Note: the PDK is modified. The flow below ran on IHP SG13G2 with a modified .lib file, in which the cells' delays, pin capacitances and power were randomly rescaled. The results are therefore not those of the original IHP SG13G2. The other PDK files (.lef, .gds, wire RC) are unchanged.

$ cat src/rtl/mac_accumulator_pkg.sv
// Shared types and constants for the MAC accumulator slice.
// Optional build macro: MAC_ACCUMULATOR_SATURATE_EN (clamp instead of wrap).
package mac_accumulator_pkg;

    localparam int PROD_W            = 8;
    localparam int DEFAULT_ACC_W     = 12;
    localparam int DEFAULT_MAX_TERMS = 16;

    typedef enum logic {
        ACCUM = 1'b0,
        DONE  = 1'b1
    } state_t;

endpackage

$ cat src/rtl/mac_sat_add.sv
// Combinational accumulator + product adder with carry-out.
// MAC_ACCUMULATOR_SATURATE_EN selects clamp-to-max on carry; otherwise the sum wraps.
module mac_sat_add
    import mac_accumulator_pkg::*;
#(
    parameter int ACC_W = DEFAULT_ACC_W
) (
    input  logic [ACC_W-1:0]  i_acc,
    input  logic [PROD_W-1:0] i_prod,
    output logic [ACC_W-1:0]  o_sum,
    output logic              o_carry
);

    logic [ACC_W:0] w_full;

    assign w_full  = {1'b0, i_acc} + {{(ACC_W + 1 - PROD_W){1'b0}}, i_prod};
    assign o_carry = w_full[ACC_W];

`ifdef MAC_ACCUMULATOR_SATURATE_EN
    // Once clamped, any further add carries again, so the clamp persists.
    assign o_sum = o_carry ? {ACC_W{1'b1}} : w_full[ACC_W-1:0];
`else
    assign o_sum = w_full[ACC_W-1:0];
`endif

endmodule

$ cat src/rtl/mac_accumulator.sv
// Accumulates 8-bit products into an ACC_W-bit sum, then holds the result until consumed.
// Build macro MAC_ACCUMULATOR_SATURATE_EN selects saturating accumulation (default: wrap).
module mac_accumulator
    import mac_accumulator_pkg::*;
#(
    parameter int ACC_W     = DEFAULT_ACC_W,
    parameter int MAX_TERMS = DEFAULT_MAX_TERMS,
    localparam int CNT_W    = $clog2(MAX_TERMS + 1)
) (
    input  logic              clk,
    input  logic              rst_n,
    input  logic              in_valid,
    input  logic [PROD_W-1:0] in_prod,
    input  logic              in_last,
    output logic              in_ready,
    output logic              out_valid,
    input  logic              out_ready,
    output logic [ACC_W-1:0]  out_sum,
    output logic [CNT_W-1:0]  out_count,
    output logic              overflow,
    output state_t            dbg_state
);

    // Handshake: a product transfers on a rising edge where in_valid && in_ready;
    // the result transfers on an edge where out_valid && out_ready. in_ready and
    // out_valid are registered and mutually exclusive (ACCUM vs DONE).
    localparam logic [CNT_W-1:0] LAST_CNT = CNT_W'(MAX_TERMS - 1);
    localparam logic [CNT_W-1:0] ONE_CNT  = CNT_W'(1);

    state_t           r_state;
    logic [ACC_W-1:0] r_acc;
    logic [CNT_W-1:0] r_count;
    logic             r_overflow;
    logic             r_in_ready;
    logic             r_out_valid;

    logic [ACC_W-1:0] w_sum;
    logic             w_carry;
    logic             w_accept;
    logic             w_final;

    mac_sat_add #(
        .ACC_W (ACC_W)
    ) u_add (
        .i_acc   (r_acc),
        .i_prod  (in_prod),
        .o_sum   (w_sum),
        .o_carry (w_carry)
    );

    assign w_accept = in_valid & r_in_ready;
    assign w_final  = in_last | (r_count == LAST_CNT);

    always_ff @(posedge clk) begin
        if (!rst_n) begin
            r_state     <= ACCUM;
            r_acc       <= '0;
            r_count     <= '0;
            r_overflow  <= 1'b0;
            r_in_ready  <= 1'b1;
            r_out_valid <= 1'b0;
        end else begin
            case (r_state)
                ACCUM: begin
                    if (w_accept) begin
                        r_acc   <= w_sum;
                        r_count <= r_count + ONE_CNT;
                        if (w_carry) r_overflow <= 1'b1;
                        if (w_final) begin
                            r_state     <= DONE;
                            r_in_ready  <= 1'b0;
                            r_out_valid <= 1'b1;
                        end
                    end
                end
                DONE: begin
                    if (out_ready) begin
                        r_state     <= ACCUM;
                        r_acc       <= '0;
                        r_count     <= '0;
                        r_overflow  <= 1'b0;
                        r_in_ready  <= 1'b1;
                        r_out_valid <= 1'b0;
                    end
                end
            endcase
        end
    end

    assign in_ready  = r_in_ready;
    assign out_valid = r_out_valid;
    assign out_sum   = r_acc;
    assign out_count = r_count;
    assign overflow  = r_overflow;
    assign dbg_state = r_state;

endmodule
$ cat config.mk
export PLATFORM = ihp-sg13g2
export DESIGN_NAME = mac_accumulator
export DESIGN_NICKNAME = d
export VERILOG_FILES = /design/src/rtl/mac_accumulator_pkg.sv /design/src/rtl/mac_sat_add.sv /design/src/rtl/mac_accumulator.sv
export SDC_FILE = /design/constraint.sdc
export NUM_CORES = 1
export LEC_CHECK = 0
export BUFFER_PORTS_ARGS = -buffer_cell sg13g2_buf_4
export CAP_MARGIN = 20
export CELL_PAD_IN_SITES_DETAIL_PLACEMENT = 2
export CELL_PAD_IN_SITES_GLOBAL_PLACEMENT = 2
export CORE_UTILIZATION = 34
export CTS_CLUSTER_DIAMETER = 100
export CTS_CLUSTER_SIZE = 8
export DETAILED_ROUTE_END_ITERATION = 6
export GPL_ROUTABILITY_DRIVEN = 0
export GPL_TIMING_DRIVEN = 0
export HOLD_SLACK_MARGIN = 0.15
export LIB_FILES = /design/modified/sg13g2_stdcell_typ_1p20V_25C.lib
export PLACE_DENSITY_LB_ADDON = 0.1
export SETUP_SLACK_MARGIN = 0.3
export SYNTH_ARGS = -nofsm -noshare
export SYNTH_HDL_FRONTEND = slang
export SYNTH_SLANG_ARGS = --single-unit
export TNS_END_PERCENT = 50
$ cat constraint.sdc
create_clock -name clk -period 1.9 [get_ports clk]
set_input_delay 0.19 -clock clk [delete_from_list [all_inputs] [get_ports clk]]
set_output_delay 0.19 -clock clk [all_outputs]
set_load 0.01 [all_outputs]
$ cat ihp-sg13g2_excerpts/config.mk
# Some lines of ihp-sg13g2/config.mk
# A value set with ?= is a default, which the design's own settings replace.
export DONT_USE_CELLS += \
sg13g2_lgcp_1 \
sg13g2_sighold \
sg13g2_slgcp_1 \
sg13g2_dfrbp_2
export IO_PLACER_V ?= Metal2
export IO_PLACER_H ?= Metal3
export MIN_ROUTING_LAYER    ?= Metal2
export MAX_ROUTING_LAYER    ?= Metal5
$ cat ihp-sg13g2_excerpts/tech.lef
# Some lines of ihp-sg13g2/lef/sg13g2_tech.lef
LAYER Metal1
  TYPE ROUTING ;
  DIRECTION HORIZONTAL ;
  PITCH 0.42 ;
  WIDTH 0.16 ;
END Metal1
LAYER Metal2
  TYPE ROUTING ;
  DIRECTION VERTICAL ;
  PITCH 0.48 ;
  WIDTH 0.20 ;
END Metal2
LAYER Metal3
  TYPE ROUTING ;
  DIRECTION HORIZONTAL ;
  PITCH 0.42 ;
  WIDTH 0.20 ;
END Metal3
LAYER Metal4
  TYPE ROUTING ;
  DIRECTION VERTICAL ;
  PITCH 0.48 ;
  WIDTH 0.20 ;
END Metal4
LAYER Metal5
  TYPE ROUTING ;
  DIRECTION HORIZONTAL ;
  PITCH 0.42 ;
  WIDTH 0.20 ;
END Metal5
# Some lines of ihp-sg13g2/lef/sg13g2_stdcell.lef
SITE CoreSite
  CLASS CORE ;
  SIZE 0.48 BY 3.78 ;
END CoreSite
$ cat ihp-sg13g2_excerpts/setRC.tcl
# Some lines of ihp-sg13g2/setRC.tcl
# kohm/um and pF/um, for estimates until the routed wires are extracted.
set_layer_rc -layer Metal2 -resistance 2.53519E-03 -capacitance 1.69121E-04
set_layer_rc -layer Metal3 -resistance 1.54329E-03 -capacitance 1.82832E-04
set_layer_rc -layer Metal4 -resistance 6.31424E-04 -capacitance 1.66454E-04
set_layer_rc -layer Metal5 -resistance 6.84051E-04 -capacitance 8.57431E-05
set_wire_rc -signal -resistance 2.07259E-03 -capacitance 1.73072E-04
set_wire_rc -clock -resistance 2.48603E-03 -capacitance 1.44812E-04
$ cat ihp-sg13g2_excerpts/modified/cells.lib
/* Modified .lib (not the original IHP SG13G2 values) */
/* Excerpt of the modified library that the flow read. It holds, for a selection of cell families,
   the type with the most instances after synthesis of run 1. Some cells of the worst setup path
   after synthesis of run 1 are included. Delay tables are given for some arcs of that path, cut to
   the rows and columns near its slews and loads. Of an arc's conditions, only those that set its
   delay on the path are kept. Further tables are examples, with their first few index points only.
   Other cells, attributes and tables are omitted. */
/* /design/modified/sg13g2_stdcell_typ_1p20V_25C.lib (modified) */
library (sg13g2_stdcell_typ_1p20V_25C) {
  delay_model : table_lookup;
  capacitive_load_unit (1,pf);
  leakage_power_unit : "1pW";
  time_unit : "1ns";
  voltage_unit : "1V";
  nom_voltage : 1.2;
  power_lut_template (POWER_7x7ds1) {
    variable_1 : input_transition_time;
    variable_2 : total_output_net_capacitance;
  }
  lu_table_template (TIMING_DELAY_7x7ds1) {
    variable_1 : input_net_transition;
    variable_2 : total_output_net_capacitance;
  }
  power_lut_template (passive_POWER_7x1ds1) {
    variable_1 : input_transition_time;
  }
  cell (sg13g2_a21oi_1) {
    area : 9.072;
    cell_leakage_power : 198.045;
    pin (Y) {
      direction : "output";
      function : "!((A1*A2)+B1)";
    }
    pin (A1) {
      direction : "input";
      capacitance : 0.00250155;
    }
    pin (A2) {
      direction : "input";
      capacitance : 0.00253108;
    }
    pin (B1) {
      direction : "input";
      capacitance : 0.00238898;
    }
  }
  cell (sg13g2_a22oi_1) {
    area : 10.8486;
    pin (Y) {
      direction : "output";
      function : "!((A1*A2)+(B1*B2))";
      timing () {
        related_pin : "A1";
        timing_sense : negative_unate;
        timing_type : combinational;
        when : "(A2 * B1)";
        cell_rise (TIMING_DELAY_7x7ds1) {
          index_1 ("0.0186, 0.0966");
          index_2 ("0.001, 0.0234");
          values ( \
            "0.0735424, 0.252348", \
            "0.111558, 0.297644" \
          );
        }
      }
      timing () {
        related_pin : "B2";
        timing_sense : negative_unate;
        timing_type : combinational;
        when : "(A1 * !A2)";
        cell_fall (TIMING_DELAY_7x7ds1) {
          index_1 ("0.174, 0.3294");
          index_2 ("0.001, 0.0234");
          values ( \
            "0.100883, 0.280877", \
            "0.127271, 0.357752" \
          );
        }
      }
    }
    pin (A1) {
      direction : "input";
      capacitance : 0.002576;
    }
    pin (A2) {
      direction : "input";
      capacitance : 0.00256942;
    }
    pin (B1) {
      direction : "input";
      capacitance : 0.00252143;
    }
    pin (B2) {
      direction : "input";
      capacitance : 0.00250277;
    }
  }
  cell (sg13g2_and2_1) {
    area : 9.072;
    cell_leakage_power : 220.176;
    pin (X) {
      direction : "output";
      function : "(A*B)";
      timing () {
        related_pin : "B";
        timing_sense : positive_unate;
        timing_type : combinational;
        cell_rise (TIMING_DELAY_7x7ds1) {
          index_1 ("0.0186, 0.0966");
          index_2 ("0.001, 0.0234, 0.039");
          values ( \
            "0.0772422, 0.152281, 0.199794", \
            "0.110942, 0.186841, 0.234415" \
          );
        }
      }
    }
    pin (A) {
      direction : "input";
      capacitance : 0.00251713;
    }
    pin (B) {
      direction : "input";
      capacitance : 0.00251076;
    }
  }
  cell (sg13g2_buf_1) {
    area : 7.2576;
    cell_leakage_power : 177.61;
    pin (X) {
      direction : "output";
      function : "A";
      timing () {
        related_pin : "A";
        timing_sense : positive_unate;
        timing_type : combinational;
        cell_rise (TIMING_DELAY_7x7ds1) {
          index_1 ("0.0186, 0.0966, 0.174");
          index_2 ("0.001, 0.0234");
          values ( \
            "0.0705753, 0.163747", \
            "0.117824, 0.211904", \
            "0.147379, 0.242506" \
          );
        }
      }
    }
    pin (A) {
      direction : "input";
      capacitance : 0.00194652;
    }
  }
  cell (sg13g2_dfrbpq_1) {
    area : 48.9888;
    cell_leakage_power : 862.772;
    pin (Q) {
      direction : "output";
      function : "IQ";
      timing () {
        related_pin : "CLK";
        timing_sense : non_unate;
        timing_type : rising_edge;
        cell_fall (TIMING_DELAY_7x7ds1) {
          index_1 ("0.0186, 0.0966, 0.174");
          index_2 ("0.001, 0.0234");
          values ( \
            "0.140399, 0.190297", \
            "0.174624, 0.224636", \
            "0.197631, 0.247617" \
          );
        }
      }
    }
    pin (CLK) {
      direction : "input";
      capacitance : 0.00271429;
      internal_power () {
        rise_power (passive_POWER_7x1ds1) {
          index_1 ("0.0186, 0.0966");
          values ( \
            "0.0164597, 0.0158841" \
          );
        }
      }
    }
    pin (D) {
      direction : "input";
      capacitance : 0.00139123;
    }
    pin (RESET_B) {
      direction : "input";
      capacitance : 0.00498493;
    }
    ff (IQ,IQN) {
      clear : "RESET_B'";
      clocked_on : "CLK";
      next_state : "D";
    }
  }
  cell (sg13g2_inv_1) {
    area : 5.4432;
    cell_leakage_power : 59.223;
    pin (Y) {
      direction : "output";
      function : "!(A)";
      timing () {
        related_pin : "A";
        timing_sense : negative_unate;
        timing_type : combinational;
        cell_rise (TIMING_DELAY_7x7ds1) {
          index_1 ("0.0186, 0.0966");
          index_2 ("0.001, 0.0234, 0.039");
          values ( \
            "0.0211816, 0.0874438, 0.131981", \
            "0.0410284, 0.1312, 0.177512" \
          );
        }
      }
    }
    pin (A) {
      direction : "input";
      capacitance : 0.00278143;
    }
  }
  cell (sg13g2_mux2_1) {
    area : 18.144;
    cell_leakage_power : 436.02;
    pin (X) {
      direction : "output";
      function : "(!S*A0)+(S*A1)";
      timing () {
        related_pin : "A0";
        timing_sense : positive_unate;
        timing_type : combinational;
        cell_rise (TIMING_DELAY_7x7ds1) {
          index_1 ("0.0186, 0.0966");
          index_2 ("0.001, 0.0234, 0.039");
          values ( \
            "0.100314, 0.189982, 0.246345", \
            "0.145406, 0.235497, 0.291982" \
          );
        }
      }
    }
    pin (A0) {
      direction : "input";
      capacitance : 0.00272494;
    }
    pin (A1) {
      direction : "input";
      capacitance : 0.00282692;
    }
    pin (S) {
      direction : "input";
      capacitance : 0.0049493;
    }
  }
  cell (sg13g2_nand2_1) {
    area : 7.2576;
    cell_leakage_power : 69.0588;
    pin (Y) {
      direction : "output";
      function : "!(A*B)";
      timing () {
        related_pin : "A";
        timing_sense : negative_unate;
        timing_type : combinational;
        cell_rise (TIMING_DELAY_7x7ds1) {
          index_1 ("0.0186, 0.0966");
          index_2 ("0.001, 0.0234");
          values ( \
            "0.0204462, 0.0781743", \
            "0.039335, 0.116562" \
          );
        }
      }
    }
    pin (A) {
      direction : "input";
      capacitance : 0.00219331;
    }
    pin (B) {
      direction : "input";
      capacitance : 0.00226337;
    }
  }
  cell (sg13g2_nor2_1) {
    area : 7.2576;
    cell_leakage_power : 116.093;
    pin (Y) {
      direction : "output";
      function : "!(A+B)";
      timing () {
        related_pin : "A";
        timing_sense : negative_unate;
        timing_type : combinational;
        cell_rise (TIMING_DELAY_7x7ds1) {
          index_1 ("0.0186, 0.0966");
          index_2 ("0.001, 0.0234, 0.039");
          values ( \
            "0.0419479, 0.172917, 0.262696", \
            "0.0656106, 0.20404, 0.294121" \
          );
        }
      }
      internal_power () {
        related_pin : "B";
        rise_power (POWER_7x7ds1) {
          index_1 ("0.0186, 0.0966, 0.174");
          index_2 ("0.001, 0.0234");
          values ( \
            "0.0033279, 0.00395035", \
            "0.00320362, 0.00357298", \
            "0.00343319, 0.00354003" \
          );
        }
      }
    }
    pin (A) {
      direction : "input";
      capacitance : 0.00258458;
    }
    pin (B) {
      direction : "input";
      capacitance : 0.0024812;
    }
  }
  cell (sg13g2_o21ai_1) {
    area : 9.072;
    cell_leakage_power : 111.443;
    pin (Y) {
      direction : "output";
      function : "!((A1+A2)*B1)";
      timing () {
        related_pin : "A2";
        timing_sense : negative_unate;
        timing_type : combinational;
        cell_rise (TIMING_DELAY_7x7ds1) {
          index_1 ("0.0186, 0.0966, 0.174");
          index_2 ("0.001, 0.0234, 0.039");
          values ( \
            "0.0807076, 0.298582, 0.446756", \
            "0.121298, 0.347749, 0.496408", \
            "0.149788, 0.395777, 0.545041" \
          );
        }
        cell_fall (TIMING_DELAY_7x7ds1) {
          index_1 ("0.0186, 0.0966, 0.174");
          index_2 ("0.001, 0.0234");
          values ( \
            "0.0542649, 0.184469", \
            "0.0863405, 0.232863", \
            "0.103874, 0.27276" \
          );
        }
      }
      internal_power () {
        related_pin : "B1";
        rise_power (POWER_7x7ds1) {
          index_1 ("0.0186, 0.0966");
          index_2 ("0.001, 0.0234");
          values ( \
            "0.00191602, 0.00249704", \
            "0.0017425, 0.00223001" \
          );
        }
      }
    }
    pin (A1) {
      direction : "input";
      capacitance : 0.00316926;
    }
    pin (A2) {
      direction : "input";
      capacitance : 0.00314016;
    }
    pin (B1) {
      direction : "input";
      capacitance : 0.00301705;
    }
  }
  cell (sg13g2_or2_1) {
    area : 9.072;
    cell_leakage_power : 156.257;
    pin (X) {
      direction : "output";
      function : "(A+B)";
      timing () {
        related_pin : "A";
        timing_sense : positive_unate;
        timing_type : combinational;
        cell_rise (TIMING_DELAY_7x7ds1) {
          index_1 ("0.0186, 0.0966");
          index_2 ("0.001, 0.0234");
          values ( \
            "0.060876, 0.132128", \
            "0.101013, 0.17283" \
          );
        }
      }
    }
    pin (A) {
      direction : "input";
      capacitance : 0.001975;
    }
    pin (B) {
      direction : "input";
      capacitance : 0.0018377;
    }
  }
  cell (sg13g2_tiehi) {
    area : 7.2576;
    cell_leakage_power : 59.8081;
    pin (L_HI) {
      direction : "output";
      function : "1";
    }
  }
  cell (sg13g2_xnor2_1) {
    area : 14.5152;
    pin (Y) {
      direction : "output";
      function : "!(A^B)";
      timing () {
        related_pin : "B";
        timing_sense : positive_unate;
        timing_type : combinational;
        when : "A";
        cell_rise (TIMING_DELAY_7x7ds1) {
          index_1 ("0.0186, 0.0966, 0.174, 0.3294");
          index_2 ("0.001, 0.0234");
          values ( \
            "0.087132, 0.172667", \
            "0.128424, 0.215887", \
            "0.155749, 0.244357", \
            "0.194346, 0.28615" \
          );
        }
      }
    }
    pin (A) {
      direction : "input";
      capacitance : 0.00494718;
    }
    pin (B) {
      direction : "input";
      capacitance : 0.00447771;
    }
  }
  cell (sg13g2_xor2_1) {
    area : 14.5152;
    cell_leakage_power : 310.493;
    pin (X) {
      direction : "output";
      function : "(A^B)";
    }
    pin (A) {
      direction : "input";
      capacitance : 0.00505584;
    }
    pin (B) {
      direction : "input";
      capacitance : 0.00451934;
    }
  }
}
# results with the modified .lib
### Word level (Yosys, flattened, before mapping)

Cells that the tools add are included.

* word-level logic and storage cells: 40
* register bits after elaboration: 21

* equal/unequal tests: 5
* bitwise logic cells: 3
* add/subtract/negate cells: 2
* reduce and logical (&&, ||, !) cells: 3
* mux-type cells: 21

Operator list (number)
* 12-bit two-way mux: 2
* 12-bit one-hot mux with 2 select lines: 1
* 12-bit by 8-bit adder with 13-bit output: 1
* 1-bit two-way mux: 11
* 5-bit two-way mux: 2
* 5-bit one-hot mux with 2 select lines: 1
* 1-bit one-hot mux with 2 select lines: 4
* 2-bit inequality test (second input constant): 3
* 3-bit AND reduction: 2
* 5-bit by 1-bit adder with 5-bit output (second input constant): 1
* 5-bit by 4-bit == test with 1-bit output (second input constant): 1
* 2-bit by 1-bit inequality test with 1-bit output (second input constant): 1
* 2-bit AND reduction: 1
* 1-bit bitwise AND: 1
* 1-bit NOT: 1
* 1-bit OR: 1

### Longest topological paths before layout

Gate-level depths: netlist of run 1.

* depth in word-level cells: 5
* gate-level depth with buffers: 9

### By module

From an unflattened synthesis of run 1, not the netlist that was laid out.

* cell total of the unflattened synthesis: 194
* area, all modules: 2698.0 um^2

By module, submodules not included
* mac_accumulator: area each 1890.6 um^2, cells an instance 115, times used 1
* mac_sat_add: area each 807.4 um^2, cells an instance 79, times used 1

### Worst setup path after synthesis of run 1

OpenSTA, ideal clock, no wires.

* path kind: reg-to-reg
* from: register r_acc[3], in the netlist out_sum[3]
* to: register r_acc[11], in the netlist out_sum[11]
* slack: 0.548 ns
* data required time: 1.794 ns
* buffers on the path: 0
* data arrival time: 1.245 ns
* stages on the path, launching flop included: 8
* path through: dfrbpq_1 > a22oi_1 > o21ai_1 > o21ai_1 > a22oi_1 > o21ai_1 > xnor2_1 > and2_1

* longest elaborated chain between the ends: 3

Ends and longest elaborated chain
* start: declaration: RTL line mac_accumulator.sv:31 `logic [ACC_W-1:0] r_acc;`
* start signal: assignment: RTL line mac_accumulator.sv:66 `r_acc <= w_sum;`
* 12-bit by 8-bit adder with 13-bit output: RTL line mac_sat_add.sv:16 `assign w_full = {1'b0, i_acc} + {{(ACC_W + 1 - PROD_W){1'b0}}, i_prod};`
* 12-bit two-way mux: RTL line mac_accumulator.sv:65 `if (w_accept) begin`
* 12-bit one-hot mux with 2 select lines: RTL line mac_accumulator.sv:63 `case (r_state)`

No other way between the ends. The select of a mux whose other input is x is not followed.
A chain may end at the register's enable or synchronous reset.

### Worst setup path after layout of run 1

* from: register r_acc[1], in the netlist out_sum[1]
* to: register r_acc[10], in the netlist out_sum[10]

The elaborated chain is that of the path after synthesis.

### Use of the excerpt's cells after synthesis of run 1

Cells by type
* nor2_1: number 24, area of all instances 174.2 um^2
* dfrbpq_1: number 21, area of all instances 1028.8 um^2
* nand2_1: number 17, area of all instances 123.4 um^2
* o21ai_1: number 14, area of all instances 127.0 um^2
* inv_1: number 14, area of all instances 76.2 um^2
* a21oi_1: number 13, area of all instances 117.9 um^2
* a22oi_1: number 8, area of all instances 86.8 um^2
* xor2_1: number 6, area of all instances 87.1 um^2
* and2_1: number 5, area of all instances 45.4 um^2
* buf_1: number 5, area of all instances 36.3 um^2
* xnor2_1: number 4, area of all instances 58.1 um^2
* or2_1: number 3, area of all instances 27.2 um^2
* mux2_1: number 1, area of all instances 18.1 um^2
* tiehi: number 1, area of all instances 7.3 um^2
* types not in the excerpt (13): number 42, area of all instances 479.0 um^2
* all cells: number 178, area of all instances 2492.7 um^2

### Worst setup path after synthesis of run 1, arc by arc

OpenSTA, ideal clock, no wires.

* path kind: reg-to-reg
* clock arrival at the launching flip-flop: 0.0000 ns

Arc by arc
* dfrbpq_1: timing arc CLK->Q, edge in and out rise->fall, input slew 0.0000 ns, fanout 6, load capacitance 0.0221 pF, cell delay 0.1792 ns
* a22oi_1: timing arc A1->Y, edge in and out fall->rise, input slew 0.0682 ns, fanout 2, load capacitance 0.0059 pF, cell delay 0.1375 ns
* o21ai_1: timing arc A2->Y, edge in and out rise->fall, input slew 0.1194 ns, fanout 2, load capacitance 0.0059 pF, cell delay 0.1252 ns
* o21ai_1: timing arc A2->Y, edge in and out fall->rise, input slew 0.0869 ns, fanout 4, load capacitance 0.0098 pF, cell delay 0.2051 ns
* a22oi_1: timing arc B2->Y, edge in and out rise->fall, input slew 0.1911 ns, fanout 3, load capacitance 0.0084 pF, cell delay 0.1646 ns
* o21ai_1: timing arc A2->Y, edge in and out fall->rise, input slew 0.1421 ns, fanout 1, load capacitance 0.0045 pF, cell delay 0.1752 ns
* xnor2_1: timing arc B->Y, edge in and out rise->rise, input slew 0.1360 ns, fanout 1, load capacitance 0.0026 pF, cell delay 0.1485 ns
* and2_1: timing arc B->X, edge in and out rise->rise, input slew 0.0913 ns, fanout 1, load capacitance 0.0014 pF, cell delay 0.1099 ns

* data arrival time: 1.2453 ns
* data required time: 1.7936 ns
* slack: 0.5483 ns

# results with the modified .lib
==> results of run 1 <==
worst min-delay path: cells and delay by family:
family,cells,cell delay (ns)
buffers and inverters,2,0.12
AO/OA/AOI/OAI,1,0.06
AND/OR/NAND/NOR,1,0.04
final cells by class:
class | count | share of cell area [%]
Buffer | 6 | 1.38
Clock buffer | 5 | 2.21
Clock inverter | 3 | 0.496
Inverter | 14 | 2.32
Multi-Input combinational cell | 136 | 40.6
Sequential cell | 21 | 31.4
Tie cell | 21 | 4.63
Timing Repair Buffer | 45 | 17.0
metal layers:
| metal | track usage, % | up-vias |
|---|---|---|
| Metal1 | - | 761 |
| Metal2 | 15.9 | 650 |
| Metal3 | 8.40 | 24 |
| Metal4 | 0 | 0 |
| Metal5 | 0 | - |
Yosys cell counts, drive strengths merged:
master  number
xor2         6
nor2        24
nor4         3
nand2       17
or2          3
and4         2
and2         5
inv         14
dfrbpq      21
xnor2        4
nand3        7
o21ai       14
nand2b       3
tiehi        1
a221oi       4
a21oi       13
and3         4
mux2         1
nor2b        1
nor3         5
nand3b       3
nand4        5
a22oi        8
buf          6
a21o         4
metrics by stage:
| step | utilization (%) | worst slack, ns | instances | power (uW) | area (um^2) |
|---|---|---|---|---|---|
| after floorplan | - | 0.548 | 198 | 1150 | 2640 |
| after global placement | 43.9 | 0.221 | 230 | 1260 | 3100 |
| after detailed placement | 44.3 | 0.154 | 234 | 1270 | 3130 |
| after CTS | 45.7 | 0.268 | 243 | 1500 | 3230 |
| after global routing | 46.6 | 0.0285 | 251 | 1560 | 3290 |
| final | 46.6 | 0.235 | 251 | 1500 | 3290 |
report_power, final:
part           internal (uW)  total (uW)  switching [uW]
clock                    122         231             109
combinational            150         279             129
sequential               963         989            26.5
kinds of logic after synthesis:
logic type | after synthesis | synth area share, %
xor+xnor | 10 | 5.82
buf+inv | 20 | 4.88
simple gates | 82 | 29.3
mux | 1 | 0.728
other cells | 1 | 0.291
compound gates | 43 | 17.7
flops | 21 | 41.3
worst paths after layout:
check | startpoint | slack [ns] | end
min reg2reg | overflow | 0.28 | overflow
max | out_sum[1] | 0.24 | out_sum[10]
min | out_ready | 0.16 | dbg_state
max reg2reg | out_sum[1] | 0.24 | out_sum[10]
registers in the layout (all words and copies together) (netlist names):
name and flops:
out_sum 12, dbg_state 1, out_valid 1, in_ready 1, out_count 5, overflow 1
what timing repair did:
| item | CTS | global route |
|---|---|---|
| pin swaps | 4 | 7 |
| setup buffers | 1 | 8 |
| gates resized for setup | 1 | 2 |
| endpoints found under the setup margin | 2 | 7 |
==> metrics.md, run 1 <==
| Metric | Value |
|---|---|
| WL Metal4 | `142 um` |
| Slew of the pin with the lowest slew margin | `0.258 ns` |
| WHS | `0.160 ns` |
| Largest net degree at the start of global routing | `9` |
| Number of distinct library cells after synthesis | `27` |
| Final ANT Viol Nets | `0` |
| Multi-input gate area | `1340 um^2` |
| Fill cells | `494` |
| Buffers added on ports | `32` |
| Worst path cell trace | `a22oi_1, nor4_2, o21ai_1, a22oi_1, buf_1, nor2_1, a221oi_1, a21oi_1` |
| Clock Sinks | `21` |
| #FFs+latches synth | `21` |
| Final nets | `263` |
| CTS tree | `built` |
| CP peak stage delay | `0.25 ns` |
| Top cells by area, synth | `dfrbpq_1, nor2_1, o21ai_1` |
| DRC viols | `0` |
| First-pass GRT wire length | `9.53 mm` |
| Cells after synthesis | `178` |
| Initial antenna violation count | `0` |
| Vias in the first global route | `1501` |
| Seq/Total Area, Yosys | `41.3%` |
| Max Transition Viols Final | `0` |
| CTS HTree Levels | `2` |
| Endpoints failing hold | `0` |
| Share of layout cells above drive strength 1 | `16.7%` |
| CP delay by family, top | `compound AO/OA/AOI/OAI gates` |
| Max-fanout violation count | `0` |
| Clk root buf | `buf_4` |
| Leak pwr | `0.272 uW` |
| HP Class | `input pin to flip-flop` |
| Top cell by count, worst path | `a22oi_1` |
| Critical Path Stages | `8` |
| Arr. time, crit path | `1.84 ns` |
| Clock slew at reported path FFs | `0.07 ns` |
| Hold path cells | `4` |
| Status | `complete, no violations` |
| Maximum vdd drop | `0.0102 V` |
| Global route total overflow | `0` |
| WL/cell | `24.6 um` |
| Max Clk Rate | `0.601 GHz` |
| Yosys warns | `1` |
| Setup violators final | `0` |
| Number of diodes | `0` |
| DR vias/cell | `5.72` |
| CTS Hold Bufs | `0` |
| Final setup TNS | `0 ns` |
| RSZ-0062 raised after global routing | `true` |
| 1st-iter DRT viols | `64` |
| N_taps | `0` |
| Synth Cell Area | `2490 um^2` |
| Commonest non-fill, non-tap cells in the layout | `buf_4, nor2_1, tiehi, dfrbpq_1` |
| Final wirelength | `6.19 mm` |
| Clock latency on the worst-skew pair | `0.28 ns` |
| Initial Util | `35.3%` |
| Total track usage | `5.86%` |
| Metal2 WL | `3.59 mm` |
| Worst r2r path cells | `8` |
| Die Wd | `121 um` |
| Via count | `1435` |
| Fin crit share | `87.6%` |
| Max Cap Viol | `0` |
| Synthesized area per cell | `14.0 um^2` |
| TritonRoute pass-1 iters | `4` |
| Die H | `121 um` |
| CTS max path bufs | `2` |
| Critical path fanouts, max | `6` |
| CTS Buf Count | `5` |
| DP HPWL | `4.78 mm` |
| Slowest CP cell | `a22oi_1` |
| I/O Pins | `34` |
| P&R area growth vs syn | `32.0%` |
| Worst setup EP type | `flip-flop` |
| Cell taking the most area after synthesis | `dfrbpq_1` |
| WP data required | `2.08 ns` |
| Max-slew headroom | `89.7%` |
| Row Count | `22` |
| Metal3 wire len | `2.46 mm` |
| Post-synth top area share | `41.3%` |
| Crit Path Category | `flip-flop to flip-flop` |
| Critical path buffers and inverters | `1` |
| CORE AREA | `7070 um^2` |
| Highest routed layer | `Metal4` |
| Final min period | `1.66 ns` |
| Storage cell area | `1030 um^2` |
| Power per cell area | `455 nW/um^2` |
| Critical Path Start Type | `flip-flop` |
| Clock Skew | `0.00623 ns` |
| Die area | `14600 um^2` |
| Commonest non-fill, non-tap cell in the layout | `buf_4` |
Power figures use the tool's default switching activity.
==> run 2: changes to the inputs <==
==> constraint.sdc (replaced) <==
create_clock -name clk -period 1.9 [get_ports clk]
set_input_delay 0.38 -clock clk [delete_from_list [all_inputs] [get_ports clk]]
set_output_delay 0.38 -clock clk [all_outputs]
set_load 0.01 [all_outputs]
# results with the modified .lib
==> metrics.md, run 2 (synthesized netlist as in run 1, its figures left out) <==
| Metric | Value |
|---|---|
| Buffers added on ports | `32 (unchanged)` |
| Row Count | `22 (unchanged)` |
| First-pass GRT wire length | `9.53 mm (unchanged)` |
| Final nets | `263 (unchanged)` |
| Fill cells | `493 (-0.20%)` |
| Largest net degree at the start of global routing | `9 (unchanged)` |
| Endpoints failing hold | `0 (unchanged)` |
| WP data required | `2.08 ns (about the same)` |
| Max Transition Viols Final | `0 (unchanged)` |
| Crit Path Category | `flip-flop to flip-flop` |
| Worst setup EP type | `flip-flop` |
| Hold path cells | `2 (-2)` |
| Die area | `14600 um^2 (unchanged)` |
| Critical R2R Capture | `out_sum[11]` |
| Clock latency on the worst-skew pair | `0.29 ns (about the same)` |
| Slew of the pin with the lowest slew margin | `0.268 ns (+0.0101 ns)` |
| Max Clk Rate | `0.595 GHz (-0.96%)` |
| Clk root buf | `buf_4` |
| Critical Path Start Type | `flip-flop` |
| Initial Util | `35.3% (unchanged)` |
| Clock slew at reported path FFs | `0.07 ns (about the same)` |
| Die H | `121 um (unchanged)` |
| Number of diodes | `0 (unchanged)` |
| Util after Layout | `46.6% (+0.051 points)` |
| Setup violators final | `0 (unchanged)` |
| Max-fanout violation count | `0 (unchanged)` |
| RSZ-0062 raised after global routing | `true` |
| I/O Pins | `34 (unchanged)` |
| Final wirelength | `6.21 mm (+0.29%)` |
| HP Class | `flip-flop to flip-flop` |
| Post-Place Setup Slack | `-0.0356 ns (-0.190 ns)` |
| DR vias/cell | `5.69 (-0.42%)` |
| Max reg flops | `12 (unchanged)` |
| Clock Skew | `0.00855 ns (+0.00232 ns)` |
| Final ANT Viol Nets | `0 (unchanged)` |
| CTS HTree Levels | `2 (unchanged)` |
| CTS Hold Bufs | `0 (unchanged)` |
| Final setup margin | `0.219 ns (-0.0162 ns)` |
| Finished Cell Area | `3290 um^2 (+0.11%)` |
| Placed Area | `3130 um^2 (unchanged)` |
| R2r setup slk | `0.22 ns (-0.02 ns)` |
| 1st-iter DRT viols | `62 (-3.1%)` |
| Commonest non-fill, non-tap cells in the layout | `buf_4, nor2_1, tiehi, dfrbpq_1` |
| Worst Hold Endpoint | `overflow` |
| CTS Buf Count | `5 (unchanged)` |
| Status | `complete, no violations` |
| Share of layout cells above drive strength 1 | `17.1% (+0.40 points)` |
| CTS max path bufs | `2 (unchanged)` |
| Max-slew headroom | `89.3% (-0.40 points)` |
| Total track usage | `5.86% (unchanged)` |
| Worst hold path startpoint | `overflow` |
| Via count | `1429 (-0.42%)` |
| TritonRoute pass-1 iters | `4 (unchanged)` |
| Final min period | `1.68 ns (+0.0162 ns)` |
| Global route total overflow | `0 (unchanged)` |
| Max Cap Viol | `0 (unchanged)` |
| WHS | `0.285 ns (+0.125 ns)` |
| CORE AREA | `7070 um^2 (unchanged)` |
| Die Wd | `121 um (unchanged)` |
| Fin crit share | `88.5% (+0.85 points)` |
| DRC viols | `0 (unchanged)` |
| WL/cell | `24.7 um (+0.29%)` |
| Arr. time, crit path | `1.86 ns (+0.02 ns)` |
| Vias in the first global route | `1501 (unchanged)` |
| Clock Sinks | `21 (unchanged)` |
| Commonest non-fill, non-tap cell in the layout | `buf_4` |
| Reg-to-Reg Start | `out_sum[3]` |
| P&R area growth vs syn | `32.2%` |
| DP HPWL | `4.78 mm (unchanged)` |
| Maximum vdd drop | `0.00376 V (-63%)` |
| N_taps | `0 (unchanged)` |
| Initial antenna violation count | `0 (unchanged)` |
| Worst r2r path cells | `7 (-1)` |
| Critical path fanouts, max | `6 (unchanged)` |
| Leak pwr | `0.272 uW (about the same)` |
| Power per cell area | `456 nW/um^2 (about the same)` |
| CTS tree | `built` |
## run 2: cell count changes in the layout (fill, tap and decap cells not counted)
cell	before	now
nor2_1	24	23
nor2_2	0	1
## run 2: final cells by class
type | count | area, um^2 | share of cell area (%)
tie | 21 | 152 | 4.63
multi-input combinational | 136 | 1340 | 40.6
timing repair buffer | 45 | 561 | 17.0
clock inverter | 3 | 16.3 | 0.496
inverter | 14 | 76.2 | 2.31
sequential | 21 | 1030 | 31.3
clock buffer | 5 | 72.6 | 2.20
buffer | 6 | 45.4 | 1.38
## run 2: how the worst max path moves through the flow
stage	from	to	slack [ns]	cells after the start
4_1_cts	out_sum[3]	out_sum[11]	0.27	7
3_3_place_gp	in_prod[3]	out_sum[11]	0.03	8
3_5_place_dp	rst_n	out_sum[10]	-0.04	7
5_1_grt	out_sum[1]	out_sum[10]	0.03	8
6_report	out_sum[3]	out_sum[11]	0.22	7
2_1_floorplan	in_prod[3]	out_sum[11]	0.37	7
## run 2: routing by layer
| layer | up-vias | GRT usage (%) | wire length, um |
|---|---|---|---|
| Metal3 | 17 | 8.40 | 2430 |
| Metal2 | 651 | 15.9 | 3720 |
| Metal4 | 0 | 0 | 56 |
| Metal1 | 761 | - | - |
| Metal5 | - | 0 | 0 |
## run 2: where the power goes
part	internal, uW	switching (uW)
combinational	150	130
clock	122	111
sequential	962	26.6
total	1230	267
## run 2: what timing repair did
action                                  in CTS  in global routing
gates resized for setup                      2                  2
endpoints found under the hold margin        0                  0
setup buffers                                1                  8
endpoints found under the setup margin       2                  7
pin swaps                                    5                  7
## run 2: metrics by stage
stage,setup TNS (ns),instances,power [uW]
4_1_cts,0,243,1500
6_report,0,251,1500
5_1_grt,0,251,1560
3_5_place_dp,-0.0356,234,1270
3_3_place_gp,0,230,1260
2_1_floorplan,0,198,1150
## run 2: worst max-delay path: stages (launching register included)
cell and delay (ns):
dfrbpq_2 0.20, a22oi_1 0.16, o21ai_1 0.18, o21ai_1 0.29
a22oi_1 0.24, o21ai_1 0.22, xnor2_1 0.16, and2_1 0.12
==> run 3: changes to the inputs <==
--- a/config.mk
+++ b/config.mk
@@ -21,5 +21,6 @@
 export SETUP_SLACK_MARGIN = 0.3
 export SYNTH_ARGS = -nofsm -noshare
 export SYNTH_HDL_FRONTEND = slang
+export SYNTH_HIERARCHICAL = 1
 export SYNTH_SLANG_ARGS = --single-unit
 export TNS_END_PERCENT = 50
# results with the modified .lib
==> metrics.md, run 3 <==
| Metric | Value |
|---|---|
| Final ANT Viol Nets | `0 (unchanged)` |
| Status | `complete, no violations` |
| Top cell by count, worst path | `o21ai_1` |
| DRC viols | `0 (unchanged)` |
| Vias in the first global route | `1681 (+12%)` |
| Commonest non-fill, non-tap cell in the layout | `buf_4` |
| Switching power | `235 uW (-12%)` |
| Yosys warns | `4 (+3)` |
| Sw Ratio | `16.2% (-1.6 points)` |
| Max reg flops | `12 (unchanged)` |
| Clock Sinks | `21 (unchanged)` |
| Total track usage | `5.85% (about the same)` |
| Top_reg_cell synth | `dfrbpq_1` |
| Final setup TNS | `0 ns (unchanged)` |
| Clock latency on the worst-skew pair | `0.28 ns (about the same)` |
| Clock Skew | `0.00743 ns (-0.00112 ns)` |
| DR vias/cell | `5.30 (-6.9%)` |
| Finished Cell Area | `3680 um^2 (+12%)` |
| Complex-gate fraction of the synthesized area | `14.9% (-2.8 points)` |
| Max Clk Rate | `0.620 GHz (+4.2%)` |
| Placed Area | `3390 um^2 (+8.2%)` |
| CP peak stage delay | `0.18 ns (-0.11 ns)` |
| Combinational family with the most area after synthesis | `simple AND/OR/NAND/NOR gates` |
| Crit Path Category | `input pin to flip-flop` |
| Initial antenna violation count | `0 (unchanged)` |
| N_taps | `0 (unchanged)` |
| Hold path cells | `2 (unchanged)` |
| Worst path cell trace | `buf_8, a22oi_1, o21ai_1, o21ai_1, nand4_1, buf_1, nand2_2, a21oi_2, xnor2_1, inv_1, or2_1, a21oi_1` |
| Max-slew headroom | `88.1% (-1.2 points)` |
| TritonRoute pass-1 iters | `4 (unchanged)` |
| CTS tree | `built` |
| DP HPWL | `4.87 mm (+1.8%)` |
| WL/cell | `22.3 um (-9.9%)` |
| Post-synth top area share | `38.1% (-3.1 points)` |
| Die Wd | `124 um (+2.9%)` |
| CTS max path bufs | `2 (unchanged)` |
| Internal power | `1220 uW (-1.6%)` |
| Cell taking the most area after synthesis | `dfrbpq_1` |
| Synthesized area per cell | `13.9 um^2 (-0.70%)` |
| Max-fanout violation count | `0 (unchanged)` |
| Initial Util | `34.9% (-0.34 points)` |
| Reg-to-Reg Start | `out_sum[0]` |
| Max Cap Viol | `0 (unchanged)` |
| Slew of the pin with the lowest slew margin | `0.299 ns (+0.0310 ns)` |
| Final wirelength | `6.28 mm (+1.2%)` |
| Die H | `124 um (+2.9%)` |
| Fraction of synthesized cell area in xor and xnor cells | `8.61% (+2.8 points)` |
| Comb power frac | `18.4% (-0.2 points)` |
| Synth top cells by count | `a21oi_1, dfrbpq_1, inv_1` |
| #FFs+latches synth | `21 (unchanged)` |
| Worst setup EP type | `flip-flop` |
| Largest net degree at the start of global routing | `9 (unchanged)` |
| Buffers added on ports | `33 (+3.1%)` |
| Synth Cell Area | `2700 um^2 (+8.2%)` |
| CTS Hold Bufs | `0 (unchanged)` |
| Final min period | `1.61 ns (-0.0673 ns)` |
| Fin cells | `282 (+12%)` |
| Maximum vdd drop | `0.00624 V (+66%)` |
| Number of diodes | `0 (unchanged)` |
| I/O Pins | `34 (unchanged)` |
| Leak pwr | `0.298 uW (+9.3%)` |
| WHS | `0.303 ns (+0.0180 ns)` |
| Critical Path Source | `in_prod[2]` |
| Die area | `15400 um^2 (+5.8%)` |
| WP data required | `2.06 ns (-0.02 ns)` |
| Global route total overflow | `0 (unchanged)` |
| Power per cell area | `395 nW/um^2 (-13%)` |
| Via count | `1494 (+4.5%)` |
| Number of distinct library cells after synthesis | `29 (+7.4%)` |
| Final nets | `294 (+12%)` |
| Share of layout cells above drive strength 1 | `21.3% (+4.1 points)` |
| CTS Buf Count | `5 (unchanged)` |
| Clk root buf | `buf_4` |
| Cells after synthesis | `194 (+9.0%)` |
| Endpoints failing hold | `0 (unchanged)` |
| Row Count | `23 (+4.5%)` |
| Clock share of power | `16.0% (+0.5 points)` |
| CORE AREA | `7720 um^2 (+9.3%)` |
| Post-synthesis mux area share | `0.673% (-0.055 points)` |
| CTS HTree Levels | `2 (unchanged)` |
| Setup violators final | `0 (unchanged)` |
| Worst hold path startpoint | `overflow` |
| Inst Count DP | `256 (+9.4%)` |
| Arr. time, crit path | `1.78 ns (-0.08 ns)` |
| 1st-iter DRT viols | `30 (-52%)` |
| HP Class | `flip-flop to flip-flop` |
| Critical path fanouts, max | `5 (-1)` |
| Seq/Total Area, Yosys | `38.1% (-3.1 points)` |
| Worst r2r path cells | `11 (+4)` |
| Seq pwr share | `65.7% (-0.2 points)` |
| P&R area growth vs syn | `36.2%` |
| Top cells by area, synth | `dfrbpq_1, a21oi_1, nand3_1` |
| Critical Path Start Type | `input pin` |
| Simple-gate share of the synthesized area | `29.7% (+0.32 points)` |
| RSZ-0062 raised after global routing | `true` |
| Commonest non-fill, non-tap cells in the layout | `buf_4, buf_1, inv_1, tiehi, nand3_1` |
| Fin crit share | `84.9% (-3.5 points)` |
| Slowest CP cell | `nand4_1` |
| First-pass GRT wire length | `10.4 mm (+8.9%)` |
| Clock slew at reported path FFs | `0.07 ns (about the same)` |
| Max Transition Viols Final | `0 (unchanged)` |
run 3: cell count changes after synthesis, moves of 5 or more:
cell and delta:
or3_1 +5, nand3_1 +12, a22oi_1 -7, a21oi_1 +8
inv_1 +7, nor2_1 -15, or2_1 +12, xnor2_1 +6
run 3: power groups by stage:
stage | Combinational, uW | Sequential [uW] | Clock [uW]
detailed placement | 244 | 971 | 0
finish | 266 | 953 | 232
global route | 296 | 955 | 260
floorplan | 146 | 970 | 0
CTS | 261 | 953 | 240
global placement | 232 | 971 | 0
run 3: path summary, 6_finish.rpt:
check | to | slack, ns
worst max-delay path | out_sum[7] | 0.29
worst min-delay path | overflow | 0.30
worst max register to register | out_sum[11] | 0.30
worst min register to register | overflow | 0.30
run 3: area by class of cell:
cell class                      count  area [um^2]
Buffer                              7         96.2
Clock buffer                        5         72.6
Clock inverter                      3         16.3
Fill cell                         540         4040
Inverter                           21          114
Multi-Input combinational cell    144         1480
Sequential cell                    21         1030
Tie cell                           21          152
Timing Repair Buffer               60          708
run 3: cells by family after synthesis:
kind of cell,after synthesis
AOI/OAI and AO/OA,40
xor gates and xnor gates,16
buffers and inverters,28
DFF,21
muxes,1
other,1
and+or+nand+nor,87
run 3: worst max-delay path, delay by kind of cell:
kind            cells  cell delay [ns]
compound gates      5             0.60
xor+xnor            1             0.13
buf+inv             3             0.31
simple gates        3             0.36
run 3: routing by layer:
metal | GRT usage [%] | up-vias | routed length [um]
Metal3 | 9.38 | 5 | 2850
Metal5 | 0 | - | 0
Metal2 | 14.7 | 665 | 3370
Metal4 | 0 | 0 | 57
Metal1 | - | 824 | -
run 3: stage by stage:
| step | power (uW) | util [%] | setup WS [ns] |
|---|---|---|---|
| 3_3_place_gp | 1200 | 43.0 | -0.0461 |
| 5_1_grt | 1510 | 47.6 | 0.124 |
| 4_1_cts | 1450 | 47.0 | 0.254 |
| 2_1_floorplan | 1120 | - | 0.376 |
| 3_5_place_dp | 1220 | 43.9 | -0.0662 |
| 6_report | 1450 | 47.6 | 0.286 |
run 3: what timing repair did:
item                                    CTS  global route
gates resized for setup                  10             6
pin swaps                                15            12
setup buffers                            14             4
endpoints found under the setup margin    5            19
